[src/rtl/gray_counter_if.sv]
// Control and count bus of the binary/Gray up/down counter.
// The master drives the step/load controls; the slave presents both encodings of the count.
interface gray_counter_if #(
  parameter int DATA_WID = 4
);
  logic                en;
  logic                up_dn;
  logic                load;
  logic                load_is_gray;
  logic [DATA_WID-1:0] load_val;
  logic [DATA_WID-1:0] Bin;
  logic [DATA_WID-1:0] Gray;
  logic                wrap;

  modport master (
    output en, up_dn, load, load_is_gray, load_val,
    input  Bin, Gray, wrap
  );

  modport slave (
    input  en, up_dn, load, load_is_gray, load_val,
    output Bin, Gray, wrap
  );
endinterface

[src/rtl/gray_counter.sv]
// Up/down counter with registered binary and Gray outputs, synchronous binary/Gray load,
// and wrap or saturate behaviour at the limits. Gray is its own flop bank so CDC consumers see glitch-free edges.
module gray_counter #(
  parameter int DATA_WID = 4,
  parameter bit SAT_MODE = 1'b0
) (
  input logic          clk,
  input logic          rst,
  gray_counter_if.slave bus
);

  localparam logic [DATA_WID-1:0] MAX_CNT = '1;
  localparam logic [DATA_WID-1:0] ONE     = DATA_WID'(1);

  logic [DATA_WID-1:0] cnt;
  logic [DATA_WID-1:0] gray_q;
  logic                wrap_q;
  logic [DATA_WID-1:0] next_cnt;
  logic                next_wrap;

  function automatic logic [DATA_WID-1:0] gray_to_bin(input logic [DATA_WID-1:0] g);
    logic [DATA_WID-1:0] b;
    b[DATA_WID-1] = g[DATA_WID-1];
    for (int i = DATA_WID - 2; i >= 0; i--) begin
      b[i] = b[i+1] ^ g[i];
    end
    return b;
  endfunction

  // At a limit the step either wraps around or holds; either way it is flagged.
  function automatic logic [DATA_WID:0] limit_step(input logic [DATA_WID-1:0] c, input logic up);
    logic [DATA_WID-1:0] n;
    logic                w;
    w = 1'b0;
    if (up) begin
      if (c == MAX_CNT) begin
        w = 1'b1;
        n = SAT_MODE ? MAX_CNT : '0;
      end else begin
        n = c + ONE;
      end
    end else begin
      if (c == '0) begin
        w = 1'b1;
        n = SAT_MODE ? '0 : MAX_CNT;
      end else begin
        n = c - ONE;
      end
    end
    return {w, n};
  endfunction

  always_comb begin
    next_cnt  = cnt;
    next_wrap = 1'b0;
    if (bus.load) begin
      next_cnt = bus.load_is_gray ? gray_to_bin(bus.load_val) : bus.load_val;
    end else if (bus.en) begin
      {next_wrap, next_cnt} = limit_step(cnt, bus.up_dn);
    end
  end

  // Stage p0: binary count, its Gray image and the boundary pulse all update on the same edge.
  always_ff @(posedge clk or posedge rst) begin
    if (rst) begin
      cnt    <= '0;
      gray_q <= '0;
      wrap_q <= 1'b0;
    end else begin
      cnt    <= next_cnt;
      gray_q <= next_cnt ^ (next_cnt >> 1);
      wrap_q <= next_wrap;
    end
  end

  assign bus.Bin  = cnt;
  assign bus.Gray = gray_q;
  assign bus.wrap = wrap_q;

endmodule
[src/flat_wrapper.sv]
// flat-port wrapper written by rule: the top's interface ports become plain ports
module gray_counter_flat 
#(
  parameter int DATA_WID = 4,
  parameter bit SAT_MODE = 1'b0
)
  (clk, rst, bus_en, bus_up_dn, bus_load, bus_load_is_gray, bus_load_val, bus_Bin, bus_Gray, bus_wrap);
  gray_counter_if #(.DATA_WID(DATA_WID)) bus_i ();
  input logic clk;
  input logic rst;
  input wire logic [$bits(bus_i.en)-1:0] bus_en;
  input wire logic [$bits(bus_i.up_dn)-1:0] bus_up_dn;
  input wire logic [$bits(bus_i.load)-1:0] bus_load;
  input wire logic [$bits(bus_i.load_is_gray)-1:0] bus_load_is_gray;
  input wire logic [$bits(bus_i.load_val)-1:0] bus_load_val;
  output wire logic [$bits(bus_i.Bin)-1:0] bus_Bin;
  output wire logic [$bits(bus_i.Gray)-1:0] bus_Gray;
  output wire logic [$bits(bus_i.wrap)-1:0] bus_wrap;
  assign bus_i.en = bus_en;
  assign bus_i.up_dn = bus_up_dn;
  assign bus_i.load = bus_load;
  assign bus_i.load_is_gray = bus_load_is_gray;
  assign bus_i.load_val = bus_load_val;
  assign bus_Bin = bus_i.Bin;
  assign bus_Gray = bus_i.Gray;
  assign bus_wrap = bus_i.wrap;
  gray_counter #(.DATA_WID(DATA_WID), .SAT_MODE(SAT_MODE)) u_core (.clk(clk), .rst(rst), .bus(bus_i));
endmodule
[config.mk]
export PLATFORM = asap7
export DESIGN_NAME = gray_counter_flat
export DESIGN_NICKNAME = d
export VERILOG_FILES = /design/src/rtl/gray_counter_if.sv /design/src/rtl/gray_counter.sv /design/src/flat_wrapper.sv
export SDC_FILE = /design/constraint.sdc
export NUM_CORES = 1
export LEC_CHECK = 0
export BUFFER_PORTS_ARGS = -buffer_cell BUFx2_ASAP7_75t_R
export CAP_MARGIN = 10
export CORE_MARGIN = 0.5
export CORE_UTILIZATION = 45
export CORNER = TC
export CTS_BUF_LIST = BUFx4_ASAP7_75t_R BUFx8_ASAP7_75t_R
export CTS_CLUSTER_SIZE = 8
export DETAILED_ROUTE_END_ITERATION = 10
export GPL_TIMING_DRIVEN = 0
export PLACE_DENSITY = 0.75
export SLEW_MARGIN = 20
export SYNTH_ARGS = -nofsm -noshare
export SYNTH_HDL_FRONTEND = slang
export SYNTH_SLANG_ARGS = --single-unit
[constraint.sdc]
# times in ps, capacitances in fF
create_clock -name clk -period 220 [get_ports clk]
set_input_delay 11 -clock clk [delete_from_list [all_inputs] [get_ports clk]]
set_output_delay 11 -clock clk [all_outputs]
set_load 1 [all_outputs]
==> results.py, run 1 <==
metrics = {
    "outcome": {
        "run_status": "finished, violations left",
        "violations": "setup timing",
    },
    "sta": {
        "period_share_pct": 107,
        "finalClockSkew_ps": 1.36,
        "hold_violations": 0,
        "max_freq_mhz": 4270,
        "drv_slew": 0,
        "setup_viol": 3,
        "maxSlewHeadroom_pct": 79.8,
        "holdWs_ps": 10.2,
        "tightest_slew_ps": 64.8,
        "fin_crit_ps": 234,
        "rsz0062_at_grt": "yes",
        "setup_ws_ps": -14.4,
    },
    "detailed_routing": {
        "drt_wl_total_um": 137,
        "postRouteAntennaNets": 0,
        "vias": 644,
        "wl_m4_um": 8,
        "firstDrtPassIters": 2,
        "route.detailed.drc": 0,
        "drt_first_iter_violations": 5,
        "via_per_inst": 4.95,
        "wl_m2_um": 48,
        "wl_per_cell_um": 1.05,
        "m3_length_um": 71,
    },
    "setup_path": {
        "worstSetupPathType": "register to register",
        "cp.required_ps": 247,
        "cp_max_fo": 3,
        "start_kind": "register",
        "endpoint_kind": "register",
        "arrival_ps": 262,
    },
    "placed_design": {
        "dpl.hpwl_um": 111,
        "gp_congestion": 0.489,
        "pre_cts_ws_ps": -41.1,
        "numPortBuffers": 17,
        "placedCellCount": 124,
    },
    "yosys": {
        "syn_area_um2": 8.89,
        "avgSynthCellArea_um2": 0.131,
        "synthDistinctLibCells": 29,
        "synthCells": 68,
        "ys_seq_elements": 8,
        "yosys_warnings": 1,
        "seq_area_frac_synth_pct": 34.1,
    },
    "global_route": {
        "track_usage_pct": 6.87,
        "overflow": 0,
        "grt_pass1_wl_um": 250,
        "top_usage_layer": "M3",
        "grt_max_degree": 11,
        "use_m3_pct": 14.8,
        "grt_pass1_vias": 661,
        "m4_usage_pct": 1.66,
        "grt_use_m2_pct": 12.7,
    },
    "finish": {
        "syn_to_final_growth_pct": 33.3,
        "drive_above_1_share_pct": 43.9,
        "nFillCells": 106,
        "antenna_cells": 0,
        "nNetsFinal": 110,
        "fin_cells": 130,
    },
    "floorplanning": {
        "core_area_um2": 18.9,
        "row_count": 16,
        "fp.dieH_um": 5.45,
        "start_util_pct": 47.1,
        "fp.dieW_um": 5.45,
        "fp.dieArea_um2": 29.6,
        "ioPinCount": 19,
    },
    "cts": {
        "clk_path_buf_depth": 2,
        "cts-root-buf": "BUFx4",
        "clkLatencyLatePin_ps": 46,
        "numCtsBuffers": 3,
        "clkTransAtPathRegs_ps": 13,
        "clkSinkCount": 8,
        "cts_tree": "built",
        "htreeDepth": 1,
        "cts_resized": 0,
    },
    "run": {
        "maxCapViolations": 0,
    },
    "power": {
        "powerDensity_nw_per_um2": 14200,
        "p_leak_uw": 0.00796,
        "vdd.ir_drop.worst_v": 0.00602,
    },
    "worst_hold_path": {
        "hold_class": "input pin to register",
    },
}
registers in the layout, summed over array words and instances (netlist names):
signal,cells
u_core.bus.Gray,3
u_core.bus.wrap,1
u_core.bus.Bin,4
path summary, 6_finish.rpt:
| path | cells past startpoint | to | slack (ps) | start |
|---|---|---|---|---|
| worst max-delay path | 6 | u_core.bus.Gray[0] | -14 | u_core.bus.Bin[0] |
| worst min-delay path | 2 | u_core.bus.wrap | 10 | bus_en |
| worst max register to register | 6 | u_core.bus.Gray[0] | -14 | u_core.bus.Bin[0] |
| worst min register to register | 2 | u_core.bus.wrap | 99 | u_core.bus.Bin[3] |
| max in group asynchronous | 4 | u_core.bus.Gray[0] | 193 | rst |
| min in group asynchronous | 4 | u_core.bus.Bin[3] | 11 | rst |
routing by layer:
layer | share of wire (%) | vias to the layer above
M2 | 35 | 332
M5 | 6.6 | 0
M7 | 0 | -
M4 | 5.8 | 14
M3 | 52 | 36
M6 | 0 | 0
M1 | - | 262
cell usage in the layout, fill, tap and decap left out:
| cell type | n |
|---|---|
| AND3x2 | 1 |
| BUFx2 | 20 |
| XOR2x2 | 1 |
| AND4x1 | 3 |
| XNOR2x2 | 2 |
| AND2x2 | 4 |
| BUFx6f | 1 |
| INVx5 | 1 |
| XNOR2x1 | 2 |
| NOR2x1 | 1 |
| AOI211x1 | 1 |
| INVx3 | 1 |
| NAND2x1 | 2 |
| NOR3x1 | 1 |
| TIEHIx1 | 8 |
| DFFASRHQNx1 | 8 |
| XOR2x1 | 3 |
| AO21x1 | 3 |
| OA211x2 | 3 |
| BUFx4 | 3 |
| AND3x1 | 3 |
| BUFx3 | 3 |
| AND5x1 | 1 |
| INVx2 | 1 |
| INVx1 | 13 |
| OAI21x1 | 3 |
| OR3x1 | 1 |
| OA21x2 | 1 |
| OR4x1 | 2 |
| AND4x2 | 1 |
Yosys cell counts, drive strengths merged:
cell       number  share of area [%]
INV            16                9.0
OAI21           3                3.9
OR4             2                2.3
XNOR2           4                7.5
OR3             1               0.98
AO21            3                3.0
AOI211          1                2.0
TIEHI           1               0.49
NAND2           2                2.0
DFFASRHQN       8                 34
OA21            1                1.1
NOR2            1               0.98
AND3            4                4.1
OA211           3                3.9
BUF             4                5.1
AND2            4                3.9
AND4            4                4.8
NOR3            1                1.8
AND5            1                1.3
XOR2            4                7.7
area by class of cell:
| class | instances | area, um^2 | area share [%] |
|---|---|---|---|
| Multi-Input combinational cell | 39 | 4.56 | 38.5 |
| Tie cell | 8 | 0.350 | 2.95 |
| Tap cell | 32 | 0.933 | 7.87 |
| Clock buffer | 3 | 0.306 | 2.58 |
| Timing Repair Buffer | 22 | 1.71 | 14.4 |
| Buffer | 2 | 0.160 | 1.35 |
| Sequential cell | 8 | 3.03 | 25.6 |
| Inverter | 16 | 0.802 | 6.77 |
critical path, stage by stage, from the launching register on:
cell and delay [ps]:
DFFASRHQNx1 63, BUFx6f 25, XOR2x1 20, AND2x2 22, XNOR2x1 21, OA211x2 38
XNOR2x1 25
through the flow:
stage | util (%) | power, uW | TNS, ps | area (um^2)
finish | 62.7 | 168 | -41.3 | 11.9
floorplan | - | 112 | -84.9 | 9.20
global route | 62.7 | 176 | -58.5 | 11.9
global placement | 60.2 | 131 | -125 | 11.4
detailed placement | 60.2 | 132 | -130 | 11.4
CTS | 62.7 | 169 | -32.9 | 11.9
timing repair:
action | CTS | global route
setup buffers | 3 | 0
hold endpoints to repair | 8 | 0
pin swaps | 8 | 3
setup endpoints to repair | 5 | 3
hold buffers | 2 | 0
kinds of logic after synthesis:
logic type | Yosys count | synth area share (%)
and+or+nand+nor | 20 | 22.1
buffers and inverters | 20 | 14.1
AOI/OAI and AO/OA | 11 | 13.9
xor gates and xnor gates | 8 | 15.2
DFF | 8 | 34.1
other | 1 | 0.492
power by group:
| part | leakage [uW] | internal (uW) | switching (uW) |
|---|---|---|---|
| Sequential | 0.00141 | 51.7 | 6.32 |
| Combinational | 0.00619 | 38.5 | 33.7 |
| Clock | 0.000358 | 24.4 | 13.9 |
(Power assumes the default switching activity.)
==> run 2: changes to the inputs <==
--- a/config.mk
+++ b/config.mk
@@ -5,16 +5,17 @@
 export SDC_FILE = /design/constraint.sdc
 export NUM_CORES = 1
 export LEC_CHECK = 0
+export ABC_AREA = 1
 export BUFFER_PORTS_ARGS = -buffer_cell BUFx2_ASAP7_75t_R
 export CAP_MARGIN = 10
 export CORE_MARGIN = 0.5
-export CORE_UTILIZATION = 45
+export CORE_UTILIZATION = 49
 export CORNER = TC
 export CTS_BUF_LIST = BUFx4_ASAP7_75t_R BUFx8_ASAP7_75t_R
 export CTS_CLUSTER_SIZE = 8
 export DETAILED_ROUTE_END_ITERATION = 10
 export GPL_TIMING_DRIVEN = 0
-export PLACE_DENSITY = 0.75
+export PLACE_DENSITY = 0.8
 export SLEW_MARGIN = 20
 export SYNTH_ARGS = -nofsm -noshare
 export SYNTH_HDL_FRONTEND = slang
==> run 2 against run 1 <==
Compared with the run above:
- the run still ends with setup timing unresolved
- power decreased by 6.6%
- sequential share of layout area decreased by 1.4 points
- sequential cell count unchanged
- wire length decreased by 1.5%
- global-route usage increased by 0.29 points
- final cell count increased by 5.4%
- non-clock buffer count increased by 4
- critical path type unchanged
- critical endpoint unchanged
- largest power group unchanged
==> results.py, run 2 <==
metrics = {
    "outcome": {
        "run_status": "finished, violations left",
        "violations": "setup timing",
    },
    "yosys": {
        "synth_top_area_share_pct": 34.0,
        "synth_compound_area_share_pct": 19.1,
        "syn_area_um2": 8.92,
        "synth_simple_gate_area_share_pct": 26.1,
        "synth_ff_type": "DFFASRHQNx1",
        "synth.area.top_cells": "DFFASRHQNx1 34%, AOI21x1 10%, NAND2x1 8.8%",
        "synthDistinctLibCells": 22,
        "yosys_warnings": 1,
        "synth_area_leader_cell": "DFFASRHQNx1",
        "synth_comb_area_leader": "simple AND/OR/NAND/NOR gates",
        "synthAdderAreaFrac_pct": 0,
        "seq_area_frac_synth_pct": 34.0,
        "synth-async-reset-ratio_pct": 100,
        "synthXorXnorAreaFrac_pct": 9.31,
        "ys_top_cells_by_count": "14 x INVx1, 9 x NAND2x1, 8 x AOI21x1, 8 x DFFASRHQNx1, 5 x NOR2x1",
        "synthCells": 71,
        "synth.most_common_cell": "INVx1",
        "avgSynthCellArea_um2": 0.126,
        "ys_seq_elements": 8,
    },
    "finish": {
        "final_common_cell": "BUFx2",
        "nNetsFinal": 119,
        "multi_input_area_um2": 4.99,
        "utilization_pct": 73.6,
        "drive_above_1_share_pct": 47.7,
        "postLayoutCellArea_um2": 12.6,
        "syn_to_final_growth_pct": 40.7,
        "seq_area_um2": 3.03,
        "antenna_cells": 0,
        "largest_reg_flops": 4,
        "nFillCells": 102,
        "mostFrequentLayoutCells": "24 x BUFx2, 13 x INVx1, 8 x AOI21x1, 8 x DFFASRHQNx1, 8 x TIEHIx1",
    },
    "setup_path": {
        "worstSetupPathType": "register to register",
        "start_kind": "register",
        "cp_max_fo": 3,
        "endpoint_kind": "register",
        "cp.required_ps": 250,
        "arrival_ps": 256,
    },
    "floorplanning": {
        "fp.dieH_um": 5.27,
        "fp.dieW_um": 5.27,
        "core_area_um2": 17.1,
        "fp.dieArea_um2": 27.7,
        "start_util_pct": 52.3,
        "row_count": 15,
        "ioPinCount": 19,
    },
    "detailed_routing": {
        "drt_first_iter_violations": 3,
        "postRouteAntennaNets": 0,
        "firstDrtPassIters": 3,
        "vias": 646,
        "drt_wl_total_um": 135,
        "wl_m4_um": 10,
        "m3_length_um": 73,
        "via_per_inst": 4.72,
        "wl_m2_um": 45,
        "route.detailed.drc": 0,
        "wl_per_cell_um": 0.985,
    },
    "global_route": {
        "track_usage_pct": 7.16,
        "grt_pass1_vias": 651,
        "overflow": 0,
        "grt_max_degree": 9,
        "grt_pass1_wl_um": 242,
    },
    "sta": {
        "holdWs_ps": 2.19,
        "drv_slew": 0,
        "hold_violations": 0,
        "rsz0062_at_grt": "yes",
        "tightest_slew_ps": 63.9,
        "maxSlewHeadroom_pct": 80.0,
        "setup_viol": 3,
        "fin_crit_ps": 227,
        "period_share_pct": 103,
        "setup_ws_ps": -6.68,
        "finalClockSkew_ps": 1.28,
        "max_freq_mhz": 4410,
    },
    "cts": {
        "cts_tree": "built",
        "htreeDepth": 1,
        "clkSinkCount": 8,
        "cts-root-buf": "BUFx4",
        "numCtsBuffers": 3,
        "clkLatencyLatePin_ps": 46,
        "clk_path_buf_depth": 2,
        "clkTransAtPathRegs_ps": 12,
    },
    "placed_design": {
        "dpl-instance-area_um2": 11.3,
        "dpl.hpwl_um": 111,
        "numPortBuffers": 17,
        "gp_congestion": 0.493,
        "pre_cts_ws_ps": -31.3,
    },
    "power": {
        "powerDensity_nw_per_um2": 12500,
        "vdd.ir_drop.worst_v": 0.00509,
        "p_leak_uw": 0.00823,
    },
    "run": {
        "maxCapViolations": 0,
    },
    "worst_hold_path": {
        "hold_class": "input pin to register",
    },
}
## run 2: cell types whose count changed in the layout (fill, tap and decap cells not counted), moves of 3 or more
cell     previous run  this run
AOI21x1             0         8
NAND2x1             2         7
BUFx2              20        24
NAND2x2             0         4
NOR2x1              1         5
AND3x1              3         0
AO21x1              3         0
## run 2: timing repair
| action | 4_1_cts | 5_1_grt |
|---|---|---|
| pin swaps | 5 | 3 |
| hold buffers | 5 | 0 |
| hold endpoints to repair | 10 | 0 |
| cloned | 0 | 0 |
| setup endpoints to repair | 4 | 4 |
| setup buffers | 4 | 0 |
| resized for setup | 1 | 2 |
## run 2: through the flow
stage,power (uW),std cells,TNS (ps)
after floorplan,96.3,78,-44.0
after global placement,112,125,-73.6
after detailed placement,113,125,-84.0
after CTS,157,137,-25.8
after global routing,163,137,-44.5
final,157,137,-16.0
## run 2: area by class of cell
cell class / count / share of cell area [%]
clock buffers: 3 / 2.44
inverters: 17 / 6.74
well taps: 30 / 6.97
tie cells: 8 / 2.79
multi-input cells: 43 / 39.7
plain buffers: 2 / 1.16
flip-flops and latches: 8 / 24.2
repair buffers: 26 / 16.0
## run 2: layer usage
layer / track usage (%) / part of all wire [%]
M7: 0 / 0
M6: 0 / 0
M5: 3.04 / 4.4
M4: 3.86 / 7.4
M3: 15.0 / 54
M2: 13.3 / 33
## run 2: where the power goes
| part | internal (uW) | leakage [uW] | switching [uW] | total, uW |
|---|---|---|---|---|
| registers | 46.7 | 0.00141 | 5.11 | 51.8 |
| logic | 32.4 | 0.00645 | 34.9 | 67.3 |
| clock network | 24.3 | 0.000358 | 13.9 | 38.2 |
| total | 103 | 0.00823 | 53.9 | 157 |
## run 2: final timing paths
path,end,slack (ps),start,cells after the start
min in group asynchronous,u_core.bus.Bin[1],12,rst,4
max in group asynchronous,u_core.bus.Gray[1],193,rst,4
hold / removal,u_core.bus.Bin[0],2,bus_load_val[0],4
setup reg to reg,u_core.bus.Gray[0],-7,u_core.bus.Bin[0],8
setup / recovery,u_core.bus.Gray[0],-7,u_core.bus.Bin[0],8
hold reg to reg,u_core.bus.wrap,78,u_core.bus.Bin[3],2
## run 2: logic make-up (layout without fill, tap and decap cells)
| family | count (synthesis) | in the layout |
|---|---|---|
| other | 1 | 8 |
| flip-flops | 8 | 8 |
| AO/OA/AOI/OAI | 15 | 15 |
| AND/OR/NAND/NOR | 23 | 23 |
| buffers and inverters | 19 | 48 |
| XOR/XNOR | 5 | 5 |
## run 2: worst max-delay path: stages, from the launching register on
cell         delay (ps)
DFFASRHQNx1          58
BUFx6f               23
INVx5                 7
NOR2x2               15
OAI21x1              14
OA21x2               29
NAND2x2              15
NAND2x2              13
XOR2x2               35
==> run 3: changes to the inputs <==
--- a/config.mk
+++ b/config.mk
@@ -15,7 +15,8 @@
 export CTS_CLUSTER_SIZE = 8
 export DETAILED_ROUTE_END_ITERATION = 10
 export GPL_TIMING_DRIVEN = 0
-export PLACE_DENSITY = 0.8
+export HOLD_SLACK_MARGIN = 12.0
+export PLACE_DENSITY_LB_ADDON = 0.15
 export SLEW_MARGIN = 20
 export SYNTH_ARGS = -nofsm -noshare
 export SYNTH_HDL_FRONTEND = slang
==> run 3 against run 2 <==
Compared with the run above:
- sequential cell count stayed put
- via count is 2.3% higher
- utilization is 1.5 points higher
- clock power is 1% lower
- critical path depth stayed put
- largest power group unchanged
- clock skew is 0.11 ps higher
- the run still ends with setup timing unresolved
- combinational power is 2% higher
- worst hold slack better by 13 ps
- wire length is 3.0% higher
- power is 0.47% higher
- die area stayed put
- count of clock-buffer cells in the layout stayed put
==> results.py, run 3 (same netlist as run 2, synthesis figures left out) <==
metrics = {
    "setup_path": {
        "cp.buffers_inverters": 2,
        "start_kind": "register",
        "endpoint_kind": "register",
        "cp_top_family": "flip-flops",
        "cp.required_ps": 250,
        "path_common_cell": "NAND2x1",
        "path_cells": "BUFx6f -> INVx5 -> NOR2x2 -> OAI21x1 -> OA21x2 -> NAND2x1 -> NAND2x1 -> XOR2x2",
        "arrival_ps": 260,
        "slowest_delay_ps": 59,
        "cp_max_fo": 3,
        "cp_slowest_cell": "DFFASRHQNx1",
        "worstSetupPathType": "register to register",
    },
    "power": {
        "p_leak_uw": 0.00850,
        "vdd.ir_drop.worst_v": 0.00595,
        "power.total_uw": 158,
        "powerDensity_nw_per_um2": 12300,
    },
    "cts": {
        "clkSinkCount": 8,
        "cts_tree": "built",
        "clkTransAtPathRegs_ps": 13,
        "htreeDepth": 1,
        "clkLatencyLatePin_ps": 46,
        "numCtsBuffers": 3,
        "clk_path_buf_depth": 2,
        "cts-root-buf": "BUFx4",
    },
    "sta": {
        "maxSlewHeadroom_pct": 85.1,
        "tightest_slew_ps": 47.7,
        "hold_violations": 0,
        "setup_viol": 4,
        "holdWs_ps": 15.2,
        "finalClockSkew_ps": 1.39,
        "setup_ws_ps": -10.7,
        "period_share_pct": 105,
        "max_freq_mhz": 4330,
        "fin_crit_ps": 231,
        "rsz0062_at_grt": "yes",
        "drv_slew": 0,
    },
    "finish": {
        "mostFrequentLayoutCells": "28 x BUFx2, 13 x INVx1, 9 x NAND2x1",
        "largest_reg_flops": 4,
        "antenna_cells": 0,
        "nNetsFinal": 124,
        "fin_cells": 142,
        "syn_to_final_growth_pct": 43.6,
        "final_common_cell": "BUFx2",
        "drive_above_1_share_pct": 48.2,
        "postLayoutCellArea_um2": 12.8,
        "nFillCells": 96,
    },
    "floorplanning": {
        "fp.dieW_um": 5.27,
        "fp.dieArea_um2": 27.7,
        "fp.dieH_um": 5.27,
        "start_util_pct": 52.3,
        "core_area_um2": 17.1,
        "row_count": 15,
        "ioPinCount": 19,
    },
    "detailed_routing": {
        "wl_per_cell_um": 0.979,
        "wl_m2_um": 49,
        "postRouteAntennaNets": 0,
        "vias": 661,
        "drt_first_iter_violations": 4,
        "wl_m4_um": 12,
        "m3_length_um": 73,
        "via_per_inst": 4.65,
        "firstDrtPassIters": 2,
        "drt_wl_total_um": 139,
        "route.detailed.drc": 0,
    },
    "placed_design": {
        "gp_congestion": 0.496,
        "dpl-instance-area_um2": 11.3,
        "placedCellCount": 125,
        "numPortBuffers": 17,
        "dpl.hpwl_um": 107,
    },
    "outcome": {
        "violations": "setup timing",
        "run_status": "finished, violations left",
    },
    "global_route": {
        "grt_pass1_wl_um": 254,
        "grt_pass1_vias": 683,
        "track_usage_pct": 7.43,
        "m4_usage_pct": 3.55,
        "overflow": 0,
        "use_m3_pct": 16.2,
        "grt_max_degree": 7,
        "grt_use_m2_pct": 14.3,
        "top_usage_layer": "M3",
    },
    "run": {
        "maxCapViolations": 0,
    },
    "worst_hold_path": {
        "hold_class": "input pin to register",
    },
}
[run 3: changes by cell type in the layout (fill, tap and decap cells not counted), sizes merged]
cell / delta
BUF: +5
[run 3: area by class of cell]
type,instances,area [um^2],share of cell area (%)
plain buffers,2,0.146,1.14
multi-input cells,43,4.87,38.0
clock buffers,3,0.306,2.39
inverters,17,0.846,6.60
tie cells,8,0.350,2.73
well taps,30,0.875,6.83
flip-flops and latches,8,3.03,23.7
repair buffers,31,2.39,18.7
[run 3: power breakdown]
part	internal (uW)	switching [uW]
sequential	46.7	4.99
combinational	33.7	34.8
clock	24.3	13.5
total	105	53.3
[run 3: per-layer routing]
| metal | share of wire [%] | vias up |
|---|---|---|
| M3 | 53 | 35 |
| M1 | - | 282 |
| M4 | 8.6 | 10 |
| M6 | 0 | 0 |
| M7 | 0 | - |
| M2 | 35 | 334 |
| M5 | 2.9 | 0 |
[run 3: metrics by stage]
step                TNS (ps)  setup slack, ps  util, %
CTS                    -23.1            -9.72     75.1
global placement       -76.5            -29.6     66.5
floorplan              -44.0            -18.0        -
finish                 -29.5            -10.7     75.1
detailed placement     -83.1            -31.4     66.5
global route           -61.6            -18.9     75.1
[run 3: worst paths after layout]
kind	slack [ps]	end	depth (start not counted)	from
min in group asynchronous	24	u_core.bus.Bin[2]	5	rst
hold / removal	15	u_core.bus.Bin[3]	4	bus_load_val[3]
hold reg to reg	78	u_core.bus.wrap	2	u_core.bus.Bin[3]
max in group asynchronous	146	u_core.bus.Gray[0]	6	rst
setup / recovery	-11	u_core.bus.Gray[0]	8	u_core.bus.Bin[0]
setup reg to reg	-11	u_core.bus.Gray[0]	8	u_core.bus.Bin[0]
[run 3: repair_timing]
item,4_1_cts,5_1_grt
gates cloned,0,0
setup buffers,5,0
gates resized for setup,1,0
endpoints found under the hold margin,13,0
setup endpoints to repair,4,4
hold buffers,9,0
pin swaps,6,2
[run 3: worst reg2reg max path, delay by kind of cell (launching register included)]
family | cells | stage delay, ps
AO/OA/AOI/OAI | 2 | 42
buffers and inverters | 2 | 32
AND/OR/NAND/NOR | 3 | 45
XOR/XNOR | 1 | 37
flip-flops | 1 | 59
